$ cat config.mk
export PLATFORM = ihp-sg13g2
export DESIGN_NAME = dpram_arbiter_flat
export DESIGN_NICKNAME = d
export VERILOG_FILES = /design/src/rtl/dpram_arb_pkg.sv /design/src/rtl/dpram_arbiter_if.sv /design/src/rtl/rr_arb2.sv /design/src/rtl/dpram_arbiter.sv /design/src/flat_wrapper.sv
export SDC_FILE = /design/constraint.sdc
export NUM_CORES = 1
export LEC_CHECK = 0
export BUFFER_PORTS_ARGS = -buffer_cell sg13g2_buf_2
export CORE_ASPECT_RATIO = 0.6
export CORE_MARGIN = 20
export CORE_UTILIZATION = 29
export DETAILED_ROUTE_END_ITERATION = 8
export PLACE_DENSITY_LB_ADDON = 0.2
export SYNTH_ARGS = -nofsm -noshare
export SYNTH_HDL_FRONTEND = slang
export SYNTH_SLANG_ARGS = --single-unit
$ cat constraint.sdc
create_clock -name clk -period 1 [get_ports clk]
set_input_delay 0.1 -clock clk [delete_from_list [all_inputs] [get_ports clk]]
set_output_delay 0.1 -clock clk [all_outputs]
set_load 0.02 [all_outputs]
$ cat src/rtl/dpram_arb_pkg.sv
// Shared defaults and constants for the dual-client RAM arbiter.
// Client indices double as bit positions in the request/grant vectors.
package dpram_arb_pkg;

    localparam int ADDR_SIZE_DEF = 4;
    localparam int DATA_SIZE_DEF = 8;
    localparam int DEPTH_DEF     = 1 << ADDR_SIZE_DEF;

    localparam int CLIENT_0 = 0;
    localparam int CLIENT_1 = 1;

    localparam logic OP_READ  = 1'b0;
    localparam logic OP_WRITE = 1'b1;

    // Tag travelling with each granted read through the two-stage return pipe.
    typedef struct packed {
        logic valid;
        logic client;
        logic bypass;
    } rd_tag_t;

endpackage

$ cat src/rtl/dpram_arbiter_if.sv
// Client request/response and RAM-side signals of the arbiter.
// The slave modport is the arbiter; the master modport is clients plus RAM.
interface dpram_arbiter_if
    import dpram_arb_pkg::*;
#(
    parameter int ADDR_SIZE = ADDR_SIZE_DEF,
    parameter int DATA_SIZE = DATA_SIZE_DEF
) ();

    logic                 c0_req, c1_req;
    logic                 c0_wr, c1_wr;
    logic [ADDR_SIZE-1:0] c0_addr, c1_addr;
    logic [DATA_SIZE-1:0] c0_wdata, c1_wdata;
    logic                 c0_gnt, c1_gnt;
    logic                 c0_rvalid, c1_rvalid;
    logic [DATA_SIZE-1:0] c0_rdata, c1_rdata;

    logic                 ram_cs, ram_we, ram_re, ram_oe;
    logic [ADDR_SIZE-1:0] ram_wr_address, ram_rd_address;
    logic [DATA_SIZE-1:0] ram_data_in;
    logic [DATA_SIZE-1:0] ram_data_out;

    modport slave (
        input  c0_req, c0_wr, c0_addr, c0_wdata,
        input  c1_req, c1_wr, c1_addr, c1_wdata,
        output c0_gnt, c0_rvalid, c0_rdata,
        output c1_gnt, c1_rvalid, c1_rdata,
        output ram_cs, ram_we, ram_re, ram_oe,
        output ram_wr_address, ram_rd_address, ram_data_in,
        input  ram_data_out
    );

    modport master (
        output c0_req, c0_wr, c0_addr, c0_wdata,
        output c1_req, c1_wr, c1_addr, c1_wdata,
        input  c0_gnt, c0_rvalid, c0_rdata,
        input  c1_gnt, c1_rvalid, c1_rdata,
        input  ram_cs, ram_we, ram_re, ram_oe,
        input  ram_wr_address, ram_rd_address, ram_data_in,
        output ram_data_out
    );

endinterface

$ cat src/rtl/rr_arb2.sv
// Two-way round-robin arbiter: on contention the pointed-to client wins and
// the pointer moves to the loser; a lone request never moves the pointer.
module rr_arb2 (
    input  logic       clk,
    input  logic       rst_n,
    input  logic [1:0] req_i,
    output logic [1:0] gnt_o
);

    logic ptr_q, ptr_d;

    // NOTE: every output of a combinational block gets a default first, so no path leaves it unassigned and no latch is inferred.
    always_comb begin
        gnt_o = 2'b00;
        ptr_d = ptr_q;
        case (req_i)
            2'b01:   gnt_o = 2'b01;
            2'b10:   gnt_o = 2'b10;
            2'b11: begin
                gnt_o = ptr_q ? 2'b10 : 2'b01;
                ptr_d = ~ptr_q;
            end
            default: gnt_o = 2'b00;
        endcase
    end

    // NOTE: state registers use non-blocking assignment so every flop samples pre-edge values regardless of block order.
    always_ff @(posedge clk or negedge rst_n) begin
        if (!rst_n) ptr_q <= 1'b0;
        else        ptr_q <= ptr_d;
    end

endmodule

$ cat src/rtl/dpram_arbiter.sv
// Arbitrates two clients onto the separate write and read ports of a
// synchronous dual-port RAM, with write-first bypass on same-cycle collisions.
module dpram_arbiter
    import dpram_arb_pkg::*;
#(
    parameter int ADDR_SIZE = ADDR_SIZE_DEF,
    parameter int DATA_SIZE = DATA_SIZE_DEF,
    parameter int DEPTH     = DEPTH_DEF
) (
    input logic            clk,
    input logic            rst_n,
    dpram_arbiter_if.slave bus
);

    if (DEPTH != (1 << ADDR_SIZE)) begin : g_bad_depth
        $error("DEPTH must equal 2**ADDR_SIZE");
    end

    logic [1:0]           wr_req, rd_req, wr_gnt, rd_gnt;
    logic [ADDR_SIZE-1:0] wr_addr, rd_addr;
    logic [DATA_SIZE-1:0] wr_data, rd_word;
    logic                 bypass, c0_rvalid, c1_rvalid;
    rd_tag_t              rd_tag_d, rd_s1_q, rd_s2_q;

    logic                 ram_cs_q, ram_we_q, ram_re_q;
    logic [ADDR_SIZE-1:0] ram_wr_address_q, ram_rd_address_q;
    logic [DATA_SIZE-1:0] ram_data_in_q;
    logic [DATA_SIZE-1:0] byp_s1_q, byp_s2_q, c0_rdata_q, c1_rdata_q;

    assign wr_req = {bus.c1_req & (bus.c1_wr == OP_WRITE), bus.c0_req & (bus.c0_wr == OP_WRITE)};
    assign rd_req = {bus.c1_req & (bus.c1_wr == OP_READ),  bus.c0_req & (bus.c0_wr == OP_READ)};

    rr_arb2 u_wr_arb (.clk(clk), .rst_n(rst_n), .req_i(wr_req), .gnt_o(wr_gnt));
    rr_arb2 u_rd_arb (.clk(clk), .rst_n(rst_n), .req_i(rd_req), .gnt_o(rd_gnt));

    assign bus.c0_gnt = wr_gnt[CLIENT_0] | rd_gnt[CLIENT_0];
    assign bus.c1_gnt = wr_gnt[CLIENT_1] | rd_gnt[CLIENT_1];

    assign wr_addr = wr_gnt[CLIENT_1] ? bus.c1_addr  : bus.c0_addr;
    assign wr_data = wr_gnt[CLIENT_1] ? bus.c1_wdata : bus.c0_wdata;
    assign rd_addr = rd_gnt[CLIENT_1] ? bus.c1_addr  : bus.c0_addr;

    // The RAM returns pre-write data on a same-cycle collision, so the write data rides along instead.
    assign bypass   = (|wr_gnt) & (|rd_gnt) & (wr_addr == rd_addr);
    assign rd_tag_d = '{valid: |rd_gnt, client: rd_gnt[CLIENT_1], bypass: bypass};

    // NOTE: the data pipeline and hold registers are reset too, because rdata must read as zero during reset.
    always_ff @(posedge clk or negedge rst_n) begin
        if (!rst_n) begin
            ram_cs_q         <= 1'b0;
            ram_we_q         <= 1'b0;
            ram_re_q         <= 1'b0;
            ram_wr_address_q <= '0;
            ram_rd_address_q <= '0;
            ram_data_in_q    <= '0;
            rd_s1_q          <= '0;
            rd_s2_q          <= '0;
            byp_s1_q         <= '0;
            byp_s2_q         <= '0;
            c0_rdata_q       <= '0;
            c1_rdata_q       <= '0;
        end else begin
            ram_cs_q <= (|wr_gnt) | (|rd_gnt);
            ram_we_q <= |wr_gnt;
            ram_re_q <= |rd_gnt;
            if (|wr_gnt) begin
                ram_wr_address_q <= wr_addr;
                ram_data_in_q    <= wr_data;
            end
            if (|rd_gnt) ram_rd_address_q <= rd_addr;
            rd_s1_q  <= rd_tag_d;
            byp_s1_q <= wr_data;
            rd_s2_q  <= rd_s1_q;
            byp_s2_q <= byp_s1_q;
            if (c0_rvalid) c0_rdata_q <= rd_word;
            if (c1_rvalid) c1_rdata_q <= rd_word;
        end
    end

    // RAM data only exists in the return cycle, so it is passed through then and held afterwards.
    assign rd_word   = rd_s2_q.bypass ? byp_s2_q : bus.ram_data_out;
    assign c0_rvalid = rd_s2_q.valid & ~rd_s2_q.client;
    assign c1_rvalid = rd_s2_q.valid &  rd_s2_q.client;

    assign bus.c0_rvalid = c0_rvalid;
    assign bus.c1_rvalid = c1_rvalid;
    assign bus.c0_rdata  = c0_rvalid ? rd_word : c0_rdata_q;
    assign bus.c1_rdata  = c1_rvalid ? rd_word : c1_rdata_q;

    assign bus.ram_cs         = ram_cs_q;
    assign bus.ram_we         = ram_we_q;
    assign bus.ram_re         = ram_re_q;
    assign bus.ram_oe         = ram_re_q;
    assign bus.ram_wr_address = ram_wr_address_q;
    assign bus.ram_rd_address = ram_rd_address_q;
    assign bus.ram_data_in    = ram_data_in_q;

endmodule

$ cat src/flat_wrapper.sv
// flat-port wrapper written by rule: the top's interface ports become plain ports
module dpram_arbiter_flat import dpram_arb_pkg::*;
#(
    parameter int ADDR_SIZE = ADDR_SIZE_DEF,
    parameter int DATA_SIZE = DATA_SIZE_DEF,
    parameter int DEPTH     = DEPTH_DEF
)
  (clk, rst_n, bus_c0_req, bus_c0_wr, bus_c0_addr, bus_c0_wdata, bus_c1_req, bus_c1_wr, bus_c1_addr, bus_c1_wdata, bus_c0_gnt, bus_c0_rvalid, bus_c0_rdata, bus_c1_gnt, bus_c1_rvalid, bus_c1_rdata, bus_ram_cs, bus_ram_we, bus_ram_re, bus_ram_oe, bus_ram_wr_address, bus_ram_rd_address, bus_ram_data_in, bus_ram_data_out);
  dpram_arbiter_if #(.ADDR_SIZE(ADDR_SIZE), .DATA_SIZE(DATA_SIZE)) bus_i ();
  input logic clk;
  input logic rst_n;
  input wire logic [$bits(bus_i.c0_req)-1:0] bus_c0_req;
  input wire logic [$bits(bus_i.c0_wr)-1:0] bus_c0_wr;
  input wire logic [$bits(bus_i.c0_addr)-1:0] bus_c0_addr;
  input wire logic [$bits(bus_i.c0_wdata)-1:0] bus_c0_wdata;
  input wire logic [$bits(bus_i.c1_req)-1:0] bus_c1_req;
  input wire logic [$bits(bus_i.c1_wr)-1:0] bus_c1_wr;
  input wire logic [$bits(bus_i.c1_addr)-1:0] bus_c1_addr;
  input wire logic [$bits(bus_i.c1_wdata)-1:0] bus_c1_wdata;
  output wire logic [$bits(bus_i.c0_gnt)-1:0] bus_c0_gnt;
  output wire logic [$bits(bus_i.c0_rvalid)-1:0] bus_c0_rvalid;
  output wire logic [$bits(bus_i.c0_rdata)-1:0] bus_c0_rdata;
  output wire logic [$bits(bus_i.c1_gnt)-1:0] bus_c1_gnt;
  output wire logic [$bits(bus_i.c1_rvalid)-1:0] bus_c1_rvalid;
  output wire logic [$bits(bus_i.c1_rdata)-1:0] bus_c1_rdata;
  output wire logic [$bits(bus_i.ram_cs)-1:0] bus_ram_cs;
  output wire logic [$bits(bus_i.ram_we)-1:0] bus_ram_we;
  output wire logic [$bits(bus_i.ram_re)-1:0] bus_ram_re;
  output wire logic [$bits(bus_i.ram_oe)-1:0] bus_ram_oe;
  output wire logic [$bits(bus_i.ram_wr_address)-1:0] bus_ram_wr_address;
  output wire logic [$bits(bus_i.ram_rd_address)-1:0] bus_ram_rd_address;
  output wire logic [$bits(bus_i.ram_data_in)-1:0] bus_ram_data_in;
  input wire logic [$bits(bus_i.ram_data_out)-1:0] bus_ram_data_out;
  assign bus_i.c0_req = bus_c0_req;
  assign bus_i.c0_wr = bus_c0_wr;
  assign bus_i.c0_addr = bus_c0_addr;
  assign bus_i.c0_wdata = bus_c0_wdata;
  assign bus_i.c1_req = bus_c1_req;
  assign bus_i.c1_wr = bus_c1_wr;
  assign bus_i.c1_addr = bus_c1_addr;
  assign bus_i.c1_wdata = bus_c1_wdata;
  assign bus_c0_gnt = bus_i.c0_gnt;
  assign bus_c0_rvalid = bus_i.c0_rvalid;
  assign bus_c0_rdata = bus_i.c0_rdata;
  assign bus_c1_gnt = bus_i.c1_gnt;
  assign bus_c1_rvalid = bus_i.c1_rvalid;
  assign bus_c1_rdata = bus_i.c1_rdata;
  assign bus_ram_cs = bus_i.ram_cs;
  assign bus_ram_we = bus_i.ram_we;
  assign bus_ram_re = bus_i.ram_re;
  assign bus_ram_oe = bus_i.ram_oe;
  assign bus_ram_wr_address = bus_i.ram_wr_address;
  assign bus_ram_rd_address = bus_i.ram_rd_address;
  assign bus_ram_data_in = bus_i.ram_data_in;
  assign bus_i.ram_data_out = bus_ram_data_out;
  dpram_arbiter #(.ADDR_SIZE(ADDR_SIZE), .DATA_SIZE(DATA_SIZE), .DEPTH(DEPTH)) u_core (.clk(clk), .rst_n(rst_n), .bus(bus_i));
endmodule
==> results of run 1 <==
-- per-stage QoR --
step                cell area (µm²)   util  power, mW  cells
global route                   6590  0.467       8.34    337
detailed placement             5130  0.364       4.55    280
global placement               5130  0.364       4.54    280
CTS                            6190  0.439       7.96    323
floorplan                      4230      -       4.11    176
finish                         6590  0.467       8.08    337
-- cell usage after synthesis --
cell / number / share of area
a21oi_1: 18 / 0.039
a221oi_1: 1 / 0.0034
and2_1: 1 / 0.0021
buf_1: 5 / 0.0086
buf_2: 1 / 0.0021
buf_8: 1 / 0.0056
dfrbpq_1: 58 / 0.67
inv_1: 4 / 0.0052
mux2_1: 20 / 0.086
mux2_2: 12 / 0.057
nand2_1: 10 / 0.017
nand2_2: 2 / 0.0052
nand2b_1: 4 / 0.0086
nand3_1: 1 / 0.0021
nand4_1: 1 / 0.0026
nor2_1: 9 / 0.015
nor2b_1: 10 / 0.021
o21ai_1: 11 / 0.024
or2_1: 1 / 0.0021
xnor2_1: 5 / 0.017
xor2_1: 1 / 0.0034
-- cells by family after synthesis --
kind of cell,Yosys count
xor+xnor,6
compound gates,30
buf+inv,11
simple gates,39
mux,32
flops,58
-- per-layer routing --
layer,track usage,vias up,wire length [µm]
Metal1,-,969,-
Metal2,0.0969,777,4110
Metal3,0.0952,2,4840
Metal4,0,0,7
Metal5,0,-,0
-- what timing repair did --
item / 4_1_cts / 5_1_grt
gates resized for setup: 25 / 45
setup endpoints to repair: 19 / 33
pin swaps: 8 / 13
setup buffers: 20 / 21
-- state kept, by name (all words and copies together) (netlist names) --
register                   flops
u_core.byp_s2_q                8
u_core.rd_s1_q                 3
u_core.rd_s2_q                 3
u_core.c1_rdata_q              8
u_core.bus.ram_rd_address      4
u_core.u_rd_arb.ptr_q          1
u_core.bus.ram_cs              1
u_core.c0_rdata_q              8
u_core.bus.ram_data_in         8
u_core.u_wr_arb.ptr_q          1
u_core.byp_s1_q                8
u_core.bus.ram_wr_address      4
u_core.bus.ram_we              1
-- power by group through the flow --
stage	sequential, mW	combinational [mW]	clock (mW)
2_1_floorplan	3.70	0.413	0
3_3_place_gp	3.65	0.885	0
3_5_place_dp	3.65	0.897	0
4_1_cts	3.63	0.997	3.33
5_1_grt	3.66	1.25	3.42
6_report	3.64	1.16	3.28
-- worst paths after layout --
check | end | startpoint | cells past startpoint
hold / removal | u_core.bus.ram_cs | bus_c0_req | 2
setup reg to reg | u_core.bus.ram_data_in[1] | u_core.u_wr_arb.ptr_q | 6
setup / recovery | bus_c0_rdata[6] | u_core.rd_s2_q[2] | 5
min in group asynchronous | u_core.c0_rdata_q[0] | rst_n | 2
hold reg to reg | u_core.byp_s2_q[0] | u_core.byp_s1_q[0] | 0
max in group asynchronous | u_core.rd_s1_q[2] | rst_n | 3
-- placed cells by master (no fill, tap or decap) --
master	n
buf_2	81
dfrbpq_1	55
buf_1	44
mux2_1	20
buf_8	19
a21oi_2	16
buf_16	16
mux2_2	12
o21ai_1	11
inv_1	10
nand2_1	9
nor2b_2	8
nor2_2	6
xnor2_1	5
nand2b_1	4
nand2_2	3
nor2_1	3
dfrbpq_2	3
nor2b_1	2
a21oi_1	2
buf_4	2
and2_1	1
nand3_1	1
nand4_1	1
a221oi_1	1
or2_1	1
xor2_1	1
-- worst register-to-register path: cells and delay by family (launching register included) --
family	cells	stage delay, ps
multiplexers	2	290
buffers and inverters	3	260
AO/OA/AOI/OAI	1	120
flip-flops	1	170
-- area by class of cell --
type                       count  area, µm²
clock buffer                  17        749
multi-input combinational    107       1430
sequential                    58       2850
fill                         813       7520
inverter                       4       21.8
timing repair buffer         145       1510
clock inverter                 6       32.7
==> run_results.csv, run 1 <==
group,metric,value,unit
status,status,"finished with violations",
status,violations,"max-fanout violations, negative setup slack",
global_routing,track_usage,0.0481,
critical_path,worst_ep_arrival_time,1010,ps
critical_path,slowest_stage,"dfrbpq_2",
detailed_routing,dr.pass1.iters,4,
detailed_routing,wl,8.96,mm
synthesis,avgSynthCellArea,24.0,µm²
cells_and_area,drive_gt1_frac,0.493,
run,cap_viol_max_count,0,
synthesis,synth_compound_area_frac,0.0657,
die,tapCellCount,0,
die,die_h,133,µm
die,start_util,0.299,
timing,finalSetupTns,-1200,ps
synthesis,yosys_warnings,1,
critical_path,cpLargestDelayFamily,"buffers and inverters",
global_routing,grt_pass1_wl,13.4,mm
synthesis,synthCells,176,
clock_tree,clock-sinks,58,
timing,min_period,1110,ps
global_routing,grt_pass1_vias,2020,
clock_tree,htree_levels,4,
pwr,clock_power_share,0.406,
clock_tree,tritoncts,"built",
critical_path,cpPeakStageDelay,180,ps
critical_path,cp_max_fo,7,
detailed_routing,drtAntennaViolNets,0,
synthesis,synth_nets,214,
cells_and_area,synthToLayoutAreaGrowth,56.1,%
timing,setup_slack,-105,ps
pwr,p_int,6.56,mW
critical_path,path_class,"reg2out",
global_routing,overflow,0,
timing,hold_violations,0,
pwr,p_leak,531,nW
detailed_routing,routedWlPerCell,26.6,µm
critical_path,cp_cell_sequence,"nor2b_2, buf_8, buf_2, a21oi_2, buf_8",
placed_design,gp_congestion,0.536,
timing,drv_slew,0,
worst_hold_path,hold_class,"in2reg",
synthesis,synth_comb_area_leader,"multiplexers",
die,fp.coreArea,0.0141,mm²
pwr,combPwrFrac,0.143,
die,dieArea,0.0261,mm²
pwr,netSwitchingPower,1.52,mW
synthesis,yosys.area_share.xor_xnor,0.0206,
cells_and_area,diodes,0,
clock_tree,postCtsHoldBufs,0,
timing,rsz0062_at_grt,"yes",
die,num_io_pins,78,
timing,skew,11.6,ps
critical_path,crit_buf_inv,3,
clock_tree,cts_root_buffer,"buf_8",
detailed_routing,remaining_drc_errors,0,
timing,finalSetupViolCount,17,
pwr,swShare,0.188,
synthesis,synthSimpleGateAreaFrac,0.0769,
critical_path,required,900,ps
timing,fin_crit_sh,1.11,
critical_path,cp_common_cell,"buf_8",
placed_design,hpwl,6.95,mm
die,die_w,196,µm
cells_and_area,finalNetCount,371,
global_routing,antenna_found_initial,0,
critical_path,cp-end-kind,"primary output",
critical_path,r2r_slack,50,ps
synthesis,ys_types,21,
timing,worstMarginPinSlew,205,ps
pwr,p_seq_frac,0.451,
placed_design,place_ws,-32.6,ps
pwr,peakVddDrop,0.00874,V
detailed_routing,via_count,1748,
placed_design,port_buffers,77,
synthesis,yosys_register_bits,58,
timing,fin_hold_ws,20.6,ps
synthesis,yosysSeqAreaShare,0.673,
timing,slew_headroom,0.918,
detailed_routing,vias_per_cell,5.19,
pwr,p_per_area,1230,mW/mm²
synthesis,synthMuxAreaShare,0.143,
clock_tree,clock_path_buffers,2,
clock_tree,clkTransAtPathRegs,30,ps
clock_tree,cts_buffers,17,
detailed_routing,drtIter0Drc,56,
timing,drv_fanout,1,
timing,max_freq,905,MHz
die,rows,24,
synthesis,netlist_area,0.00422,mm²
clock_tree,clock_latency,290,ps
global_routing,grt_start_max_net_pins,17,
critical_path,start_kind,"register",
Power figures use the tool's default switching activity.
==> run 2, diff against run 1 <==
--- a/config.mk
+++ b/config.mk
@@ -8,7 +8,7 @@
 export BUFFER_PORTS_ARGS = -buffer_cell sg13g2_buf_2
 export CORE_ASPECT_RATIO = 0.6
 export CORE_MARGIN = 20
-export CORE_UTILIZATION = 29
+export CORE_UTILIZATION = 46
 export DETAILED_ROUTE_END_ITERATION = 8
 export PLACE_DENSITY_LB_ADDON = 0.2
 export SYNTH_ARGS = -nofsm -noshare
==> run 2 against run 1 <==
Effect of this change:
- the run still ends with max-fanout violations, negative setup slack unresolved
- clock power decreased by 42%
- critical path type unchanged
- cell count grew 4.2%
- die area decreased by 28%
- design area fell by 0.52%
- setup slack lost 58 ps
- combinational power is 7% higher
- critical path depth unchanged
- core utilization up 31 points
- sequential power hardly changed
==> run_results.csv, run 2 (synthesized netlist as in run 1, its figures left out) <==
group,metric,value,unit
pwr,p_per_area,1040,mW/mm²
timing,slew_headroom,0.908,
die,num_io_pins,78,
placed_design,gp_congestion,0.554,
pwr,swShare,0.202,
critical_path,endpoint,"bus_c1_rdata[3]",
timing,min_period,1160,ps
clock_tree,clock_path_buffers,2,
die,die_w,164,µm
global_routing,antenna_found_initial,0,
timing,max_freq,860,MHz
clock_tree,clkTransAtPathRegs,30,ps
cells_and_area,finalNetCount,385,
cells_and_area,synthToLayoutAreaGrowth,55.2,%
timing,setup_slack,-163,ps
cells_and_area,mostFrequentLayoutCells,"buf_2, dfrbpq_1, buf_8, buf_1, mux2_1",
global_routing,grt_pass1_vias,2092,
cells_and_area,diodes,0,
timing,skew,3.74,ps
placed_design,place_inst,273,
timing,worstMarginPinSlew,230,ps
global_routing,grt_start_max_net_pins,17,
detailed_routing,vias_per_cell,5.39,
worst_hold_path,hold_depth,3,
cells_and_area,fin_util,0.781,
die,die_h,114,µm
pwr,p_seq_frac,0.538,
timing,drv_fanout,1,
critical_path,path_class,"reg2out",
critical_path,cp_max_fo,6,
critical_path,start_kind,"register",
detailed_routing,drtAntennaViolNets,0,
critical_path,r2r_slack,-90,ps
clock_tree,clock-sinks,58,
timing,fin_crit_sh,1.16,
global_routing,track_usage,0.0740,
cells_and_area,fin_cells,351,
global_routing,overflow,0,
detailed_routing,drtIter0Drc,63,
critical_path,r2r-end,"u_core.c1_rdata_q[4]",
cells_and_area,layout_commonest_cell,"buf_2",
critical_path,r2r_cells,10,
clock_tree,clock_latency,330,ps
clock_tree,cts_root_buffer,"buf_4",
detailed_routing,wl,9.75,mm
clock_tree,htree_levels,4,
detailed_routing,routedWlPerCell,27.8,µm
cells_and_area,fillers,300,
die,tapCellCount,0,
critical_path,cp-end-kind,"primary output",
pwr,peakVddDrop,0.0122,V
critical_path,reg2reg_from,"u_core.rd_s2_q[0]",
pwr,p_leak,188,nW
clock_tree,tritoncts,"built",
clock_tree,cts_buffers,17,
status,status,"finished with violations",
critical_path,worst_ep_arrival_time,1060,ps
detailed_routing,via_count,1892,
timing,hold_violations,0,
pwr,combPwrFrac,0.182,
detailed_routing,dr.pass1.iters,4,
cells_and_area,drive_gt1_frac,0.496,
critical_path,required,900,ps
die,rows,18,
die,fp.coreArea,0.00839,mm²
detailed_routing,remaining_drc_errors,0,
timing,finalSetupViolCount,19,
pwr,total_power,6.80,mW
pwr,clock_power_share,0.280,
timing,rsz0062_at_grt,"yes",
status,violations,"max-fanout violations, negative setup slack",
worst_hold_path,hold_class,"in2reg",
global_routing,grt_pass1_wl,14.6,mm
pwr,p_int,5.43,mW
placed_design,port_buffers,77,
die,start_util,0.503,
die,dieArea,0.0187,mm²
placed_design,hpwl,6.38,mm
run,cap_viol_max_count,0,
pwr,netSwitchingPower,1.37,mW
critical_path,startpoint,"u_core.rd_s2_q[0]",
timing,drv_slew,0,
==> run 2: layer usage <==
metal | GRT usage | wire length (µm)
Metal2 | 0.197 | 5520
Metal3 | 0.108 | 4090
Metal4 | 0.00279 | 147
Metal5 | 0 | 0
==> run 2: repair_timing <==
item / CTS / global route
endpoints found under the hold margin: 10 / 0
hold buffers: 19 / 0
endpoints found under the setup margin: 19 / 38
setup buffers: 30 / 14
pin swaps: 10 / 11
resized for setup: 59 / 21
==> run 2: stage by stage <==
step / hold WS [ps] / cell area (µm²) / setup slack [ps] / setup TNS [ps]
6_report: 34.5 / 6560 / -163 / -2160
5_1_grt: 47.9 / 6560 / -249 / -3580
2_1_floorplan: 184 / 4230 / 21.8 / 0
3_3_place_gp: 186 / 5080 / 32.1 / 0
3_5_place_dp: 184 / 5080 / 17.6 / 0
4_1_cts: 26.4 / 6400 / -151 / -2100
==> run 2: final cells by class <==
type                       count  area, µm²  share of cell area
sequential                    58       2850               0.435
timing repair buffer         159       1820               0.277
multi-input combinational    107       1440               0.220
clock buffer                  17        392              0.0598
clock inverter                 6       32.7             0.00498
inverter                       4       21.8             0.00332
==> run 2: how the worst min path moves through the flow <==
| stage | from | to | slack (ps) |
|---|---|---|---|
| 2_1_floorplan | u_core.byp_s1_q[0] | u_core.byp_s2_q[0] | 180 |
| 3_3_place_gp | u_core.byp_s1_q[0] | u_core.byp_s2_q[0] | 190 |
| 3_5_place_dp | u_core.byp_s1_q[1] | u_core.byp_s2_q[1] | 180 |
| 4_1_cts | bus_c0_req | u_core.rd_s1_q[0] | 30 |
| 5_1_grt | bus_c1_req | u_core.u_rd_arb.ptr_q | 50 |
| 6_report | bus_c1_req | u_core.rd_s1_q[0] | 30 |
==> run 2: critical path, cell delays in order, from the launching register on <==
cell and delay, ps:
dfrbpq_2 220, buf_8 100, buf_1 70, a21oi_2 60, o21ai_1 140, buf_2 140
==> run 2: power groups by stage <==
| stage | clock, mW | sequential, mW | combinational (mW) |
|---|---|---|---|
| detailed placement | 0 | 3.66 | 0.860 |
| floorplan | 0 | 3.70 | 0.413 |
| global route | 2.04 | 3.68 | 1.33 |
| global placement | 0 | 3.66 | 0.851 |
| CTS | 1.92 | 3.65 | 1.15 |
| finish | 1.90 | 3.66 | 1.24 |
==> run 3, diff against run 2 <==
--- a/config.mk
+++ b/config.mk
@@ -5,10 +5,11 @@
 export SDC_FILE = /design/constraint.sdc
 export NUM_CORES = 1
 export LEC_CHECK = 0
+export ABC_AREA = 1
 export BUFFER_PORTS_ARGS = -buffer_cell sg13g2_buf_2
 export CORE_ASPECT_RATIO = 0.6
 export CORE_MARGIN = 20
-export CORE_UTILIZATION = 46
+export CORE_UTILIZATION = 47
 export DETAILED_ROUTE_END_ITERATION = 8
 export PLACE_DENSITY_LB_ADDON = 0.2
 export SYNTH_ARGS = -nofsm -noshare
==> run 3 against run 2 <==
Effect of this change:
- combinational power is 3% higher
- clock skew shrank 0.53 ps
- the run still ends with max-fanout violations, negative setup slack unresolved
- non-clock buffer count down 7
- sequential share of layout area about the same
==> run_results.csv, run 3 <==
group,metric,value,unit
status,status,"finished with violations",
status,violations,"max-fanout violations, negative setup slack",
detailed_routing,dr.pass1.iters,4,
timing,hold_violations,0,
critical_path,required,900,ps
clock_tree,clock-sinks,58,
cells_and_area,fillers,373,
synthesis,yosys.area_share.xor_xnor,0.0130,
critical_path,cp_max_fo,7,
synthesis,synth_area_leaders,"dfrbpq_1, mux2_1, nand2_1",
cells_and_area,drive_gt1_frac,0.403,
pwr,p_leak,217,nW
die,start_util,0.495,
pwr,p_per_area,1030,mW/mm²
pwr,combPwrFrac,0.189,
cells_and_area,finalNetCount,399,
pwr,netSwitchingPower,1.31,mW
cells_and_area,fin_cells,365,
global_routing,grt_pass1_vias,2097,
pwr,clock_power_share,0.275,
die,die_h,115,µm
placed_design,place_inst,293,
timing,setup_slack,-139,ps
critical_path,path_class,"reg2out",
timing,worstMarginPinSlew,223,ps
cells_and_area,layout_commonest_cell,"buf_2",
clock_tree,cts_buffers,17,
timing,slew_headroom,0.911,
cells_and_area,mostFrequentLayoutCells,"buf_2, dfrbpq_1, mux2_1",
pwr,p_int,5.45,mW
pwr,swShare,0.194,
synthesis,avgSynthCellArea,22.6,µm²
placed_design,gp_congestion,0.570,
global_routing,antenna_found_initial,0,
critical_path,cp_cell_sequence,"nor2b_2, buf_8, mux2_1, buf_8",
synthesis,yosys_warnings,1,
timing,max_freq,878,MHz
placed_design,hpwl,6.56,mm
pwr,p_seq_frac,0.536,
synthesis,synth_most_common_cell,"dfrbpq_1",
die,rows,19,
timing,fin_crit_sh,1.14,
cells_and_area,fin_util,0.727,
critical_path,worst_ep_arrival_time,1040,ps
pwr,total_power,6.76,mW
detailed_routing,vias_per_cell,5.21,
synthesis,synth_top_flop_cell,"dfrbpq_1",
synthesis,synthCells,197,
critical_path,cpPeakStageDelay,200,ps
clock_tree,clock_latency,320,ps
synthesis,synthMuxAreaShare,0.167,
timing,drv_fanout,1,
global_routing,grt_start_max_net_pins,17,
timing,skew,3.22,ps
detailed_routing,routedWlPerCell,24.8,µm
timing,rsz0062_at_grt,"yes",
synthesis,synth_comb_area_leader,"multiplexers",
worst_hold_path,hold_class,"in2async",
detailed_routing,wl,9.04,mm
synthesis,synth_nets,235,
timing,min_period,1140,ps
global_routing,grt_pass1_wl,13.8,mm
synthesis,synth_largest_type_area_fraction,0.637,
detailed_routing,drtIter0Drc,39,
synthesis,yosysSeqAreaShare,0.637,
placed_design,port_buffers,77,
global_routing,track_usage,0.0649,
detailed_routing,via_count,1903,
die,fp.coreArea,0.00900,mm²
synthesis,ys_types,23,
cells_and_area,stdcell_area,0.00654,mm²
placed_design,placed_area,0.00535,mm²
die,die_w,166,µm
clock_tree,tritoncts,"built",
run,cap_viol_max_count,0,
detailed_routing,wl_metal2,4.80,mm
synthesis,netlist_area,0.00446,mm²
die,tapCellCount,0,
detailed_routing,remaining_drc_errors,0,
timing,finalSetupViolCount,19,
cells_and_area,synthToLayoutAreaGrowth,46.7,%
synthesis,synth_compound_area_frac,0.0142,
critical_path,slowest_stage,"mux2_1",
die,num_io_pins,78,
critical_path,start_kind,"register",
critical_path,cp_common_cell,"buf_8",
clock_tree,htree_levels,4,
synthesis,synthSimpleGateAreaFrac,0.129,
global_routing,overflow,0,
synthesis,yosys_register_bits,58,
detailed_routing,wl_metal3,4.22,mm
synthesis,synth_commonest_cells,"dfrbpq_1, mux2_1, nand2_1, nand3_1, nor2_1",
die,dieArea,0.0191,mm²
clock_tree,clock_path_buffers,2,
clock_tree,clkTransAtPathRegs,30,ps
clock_tree,cts_root_buffer,"buf_4",
timing,drv_slew,0,
critical_path,cp-end-kind,"primary output",
cells_and_area,diodes,0,
detailed_routing,wl_metal4,28,µm
pwr,peakVddDrop,0.0125,V
detailed_routing,drtAntennaViolNets,0,
synthesis,synth_area_leader_cell,"dfrbpq_1",
timing,fin_hold_ws,30.1,ps
[run 3: cell count changes in the layout (fill, tap and decap cells not counted), sizes merged, moves of 4 or more]
| cell | change |
|---|---|
| nand2 | +20 |
| mux2 | +9 |
| nand3 | +11 |
| buf | -4 |
| nor2b | -8 |
| inv | +10 |
| o21ai | -11 |
| a21oi | -11 |
[run 3: logic make-up (layout without fill, tap and decap cells)]
logic type / count (synthesis) / after routing
DFF: 58 / 58
buffers and inverters: 21 / 189
xor gates and xnor gates: 4 / 4
and+or+nand+nor: 66 / 66
AOI/OAI and AO/OA: 7 / 7
muxes: 41 / 41
[run 3: cell type report]
type / count / area [µm²] / area share
clock buffers: 17 / 392 / 0.0599
clock inverters: 6 / 32.7 / 0.00499
inverters: 14 / 98.0 / 0.0150
multi-input cells: 118 / 1480 / 0.226
flip-flops and latches: 58 / 2840 / 0.435
repair buffers: 152 / 1690 / 0.259
[run 3: through the flow]
| step | TNS (ps) | setup WS [ps] |
|---|---|---|
| global route | -3810 | -204 |
| finish | -2010 | -139 |
| detailed placement | 0 | 3.30 |
| global placement | -19.1 | -19.1 |
| CTS | -2220 | -148 |
| floorplan | 0 | 100 |
[run 3: worst max-delay path, delay by kind of cell (launching register included)]
family        cells  cell delay [ps]
simple gates      1              130
buf+inv           2              210
mux               1              200
flops             1              180
[run 3: power by group through the flow]
stage          clock, mW  combinational, mW  sequential (mW)
5_1_grt             2.00               1.39             3.64
4_1_cts             1.89               1.18             3.62
2_1_floorplan          0              0.488             3.68
3_5_place_dp           0              0.967             3.64
3_3_place_gp           0              0.960             3.64
6_report            1.86               1.28             3.62
[run 3: routing by layer]
| metal | share of wire | global-route usage |
|---|---|---|
| Metal2 | 0.53 | 0.155 |
| Metal3 | 0.47 | 0.110 |
| Metal4 | 0.0031 | 0 |
| Metal5 | 0 | 0 |
[run 3: worst paths after layout]
kind,from,slack [ps],endpoint,cells after the start
min,rst_n,30,u_core.c1_rdata_q[2],1
max reg2reg,u_core.u_wr_arb.ptr_q,-50,u_core.rd_s1_q[0],9
max,u_core.rd_s2_q[2],-140,bus_c0_rdata[6],4
max in group asynchronous,rst_n,670,u_core.bus.ram_rd_address[3],3
min in group clk,bus_c0_wr,50,u_core.u_wr_arb.ptr_q,4
min reg2reg,u_core.rd_s1_q[1],190,u_core.rd_s2_q[1],0
[run 3: what timing repair did]
| item | 4_1_cts | 5_1_grt |
|---|---|---|
| hold buffers | 16 | 0 |
| setup buffers | 28 | 11 |
| setup endpoints to repair | 20 | 32 |
| hold endpoints to repair | 8 | 0 |
| pin swaps | 10 | 4 |
| cloned | 0 | 0 |
| resized for setup | 9 | 24 |
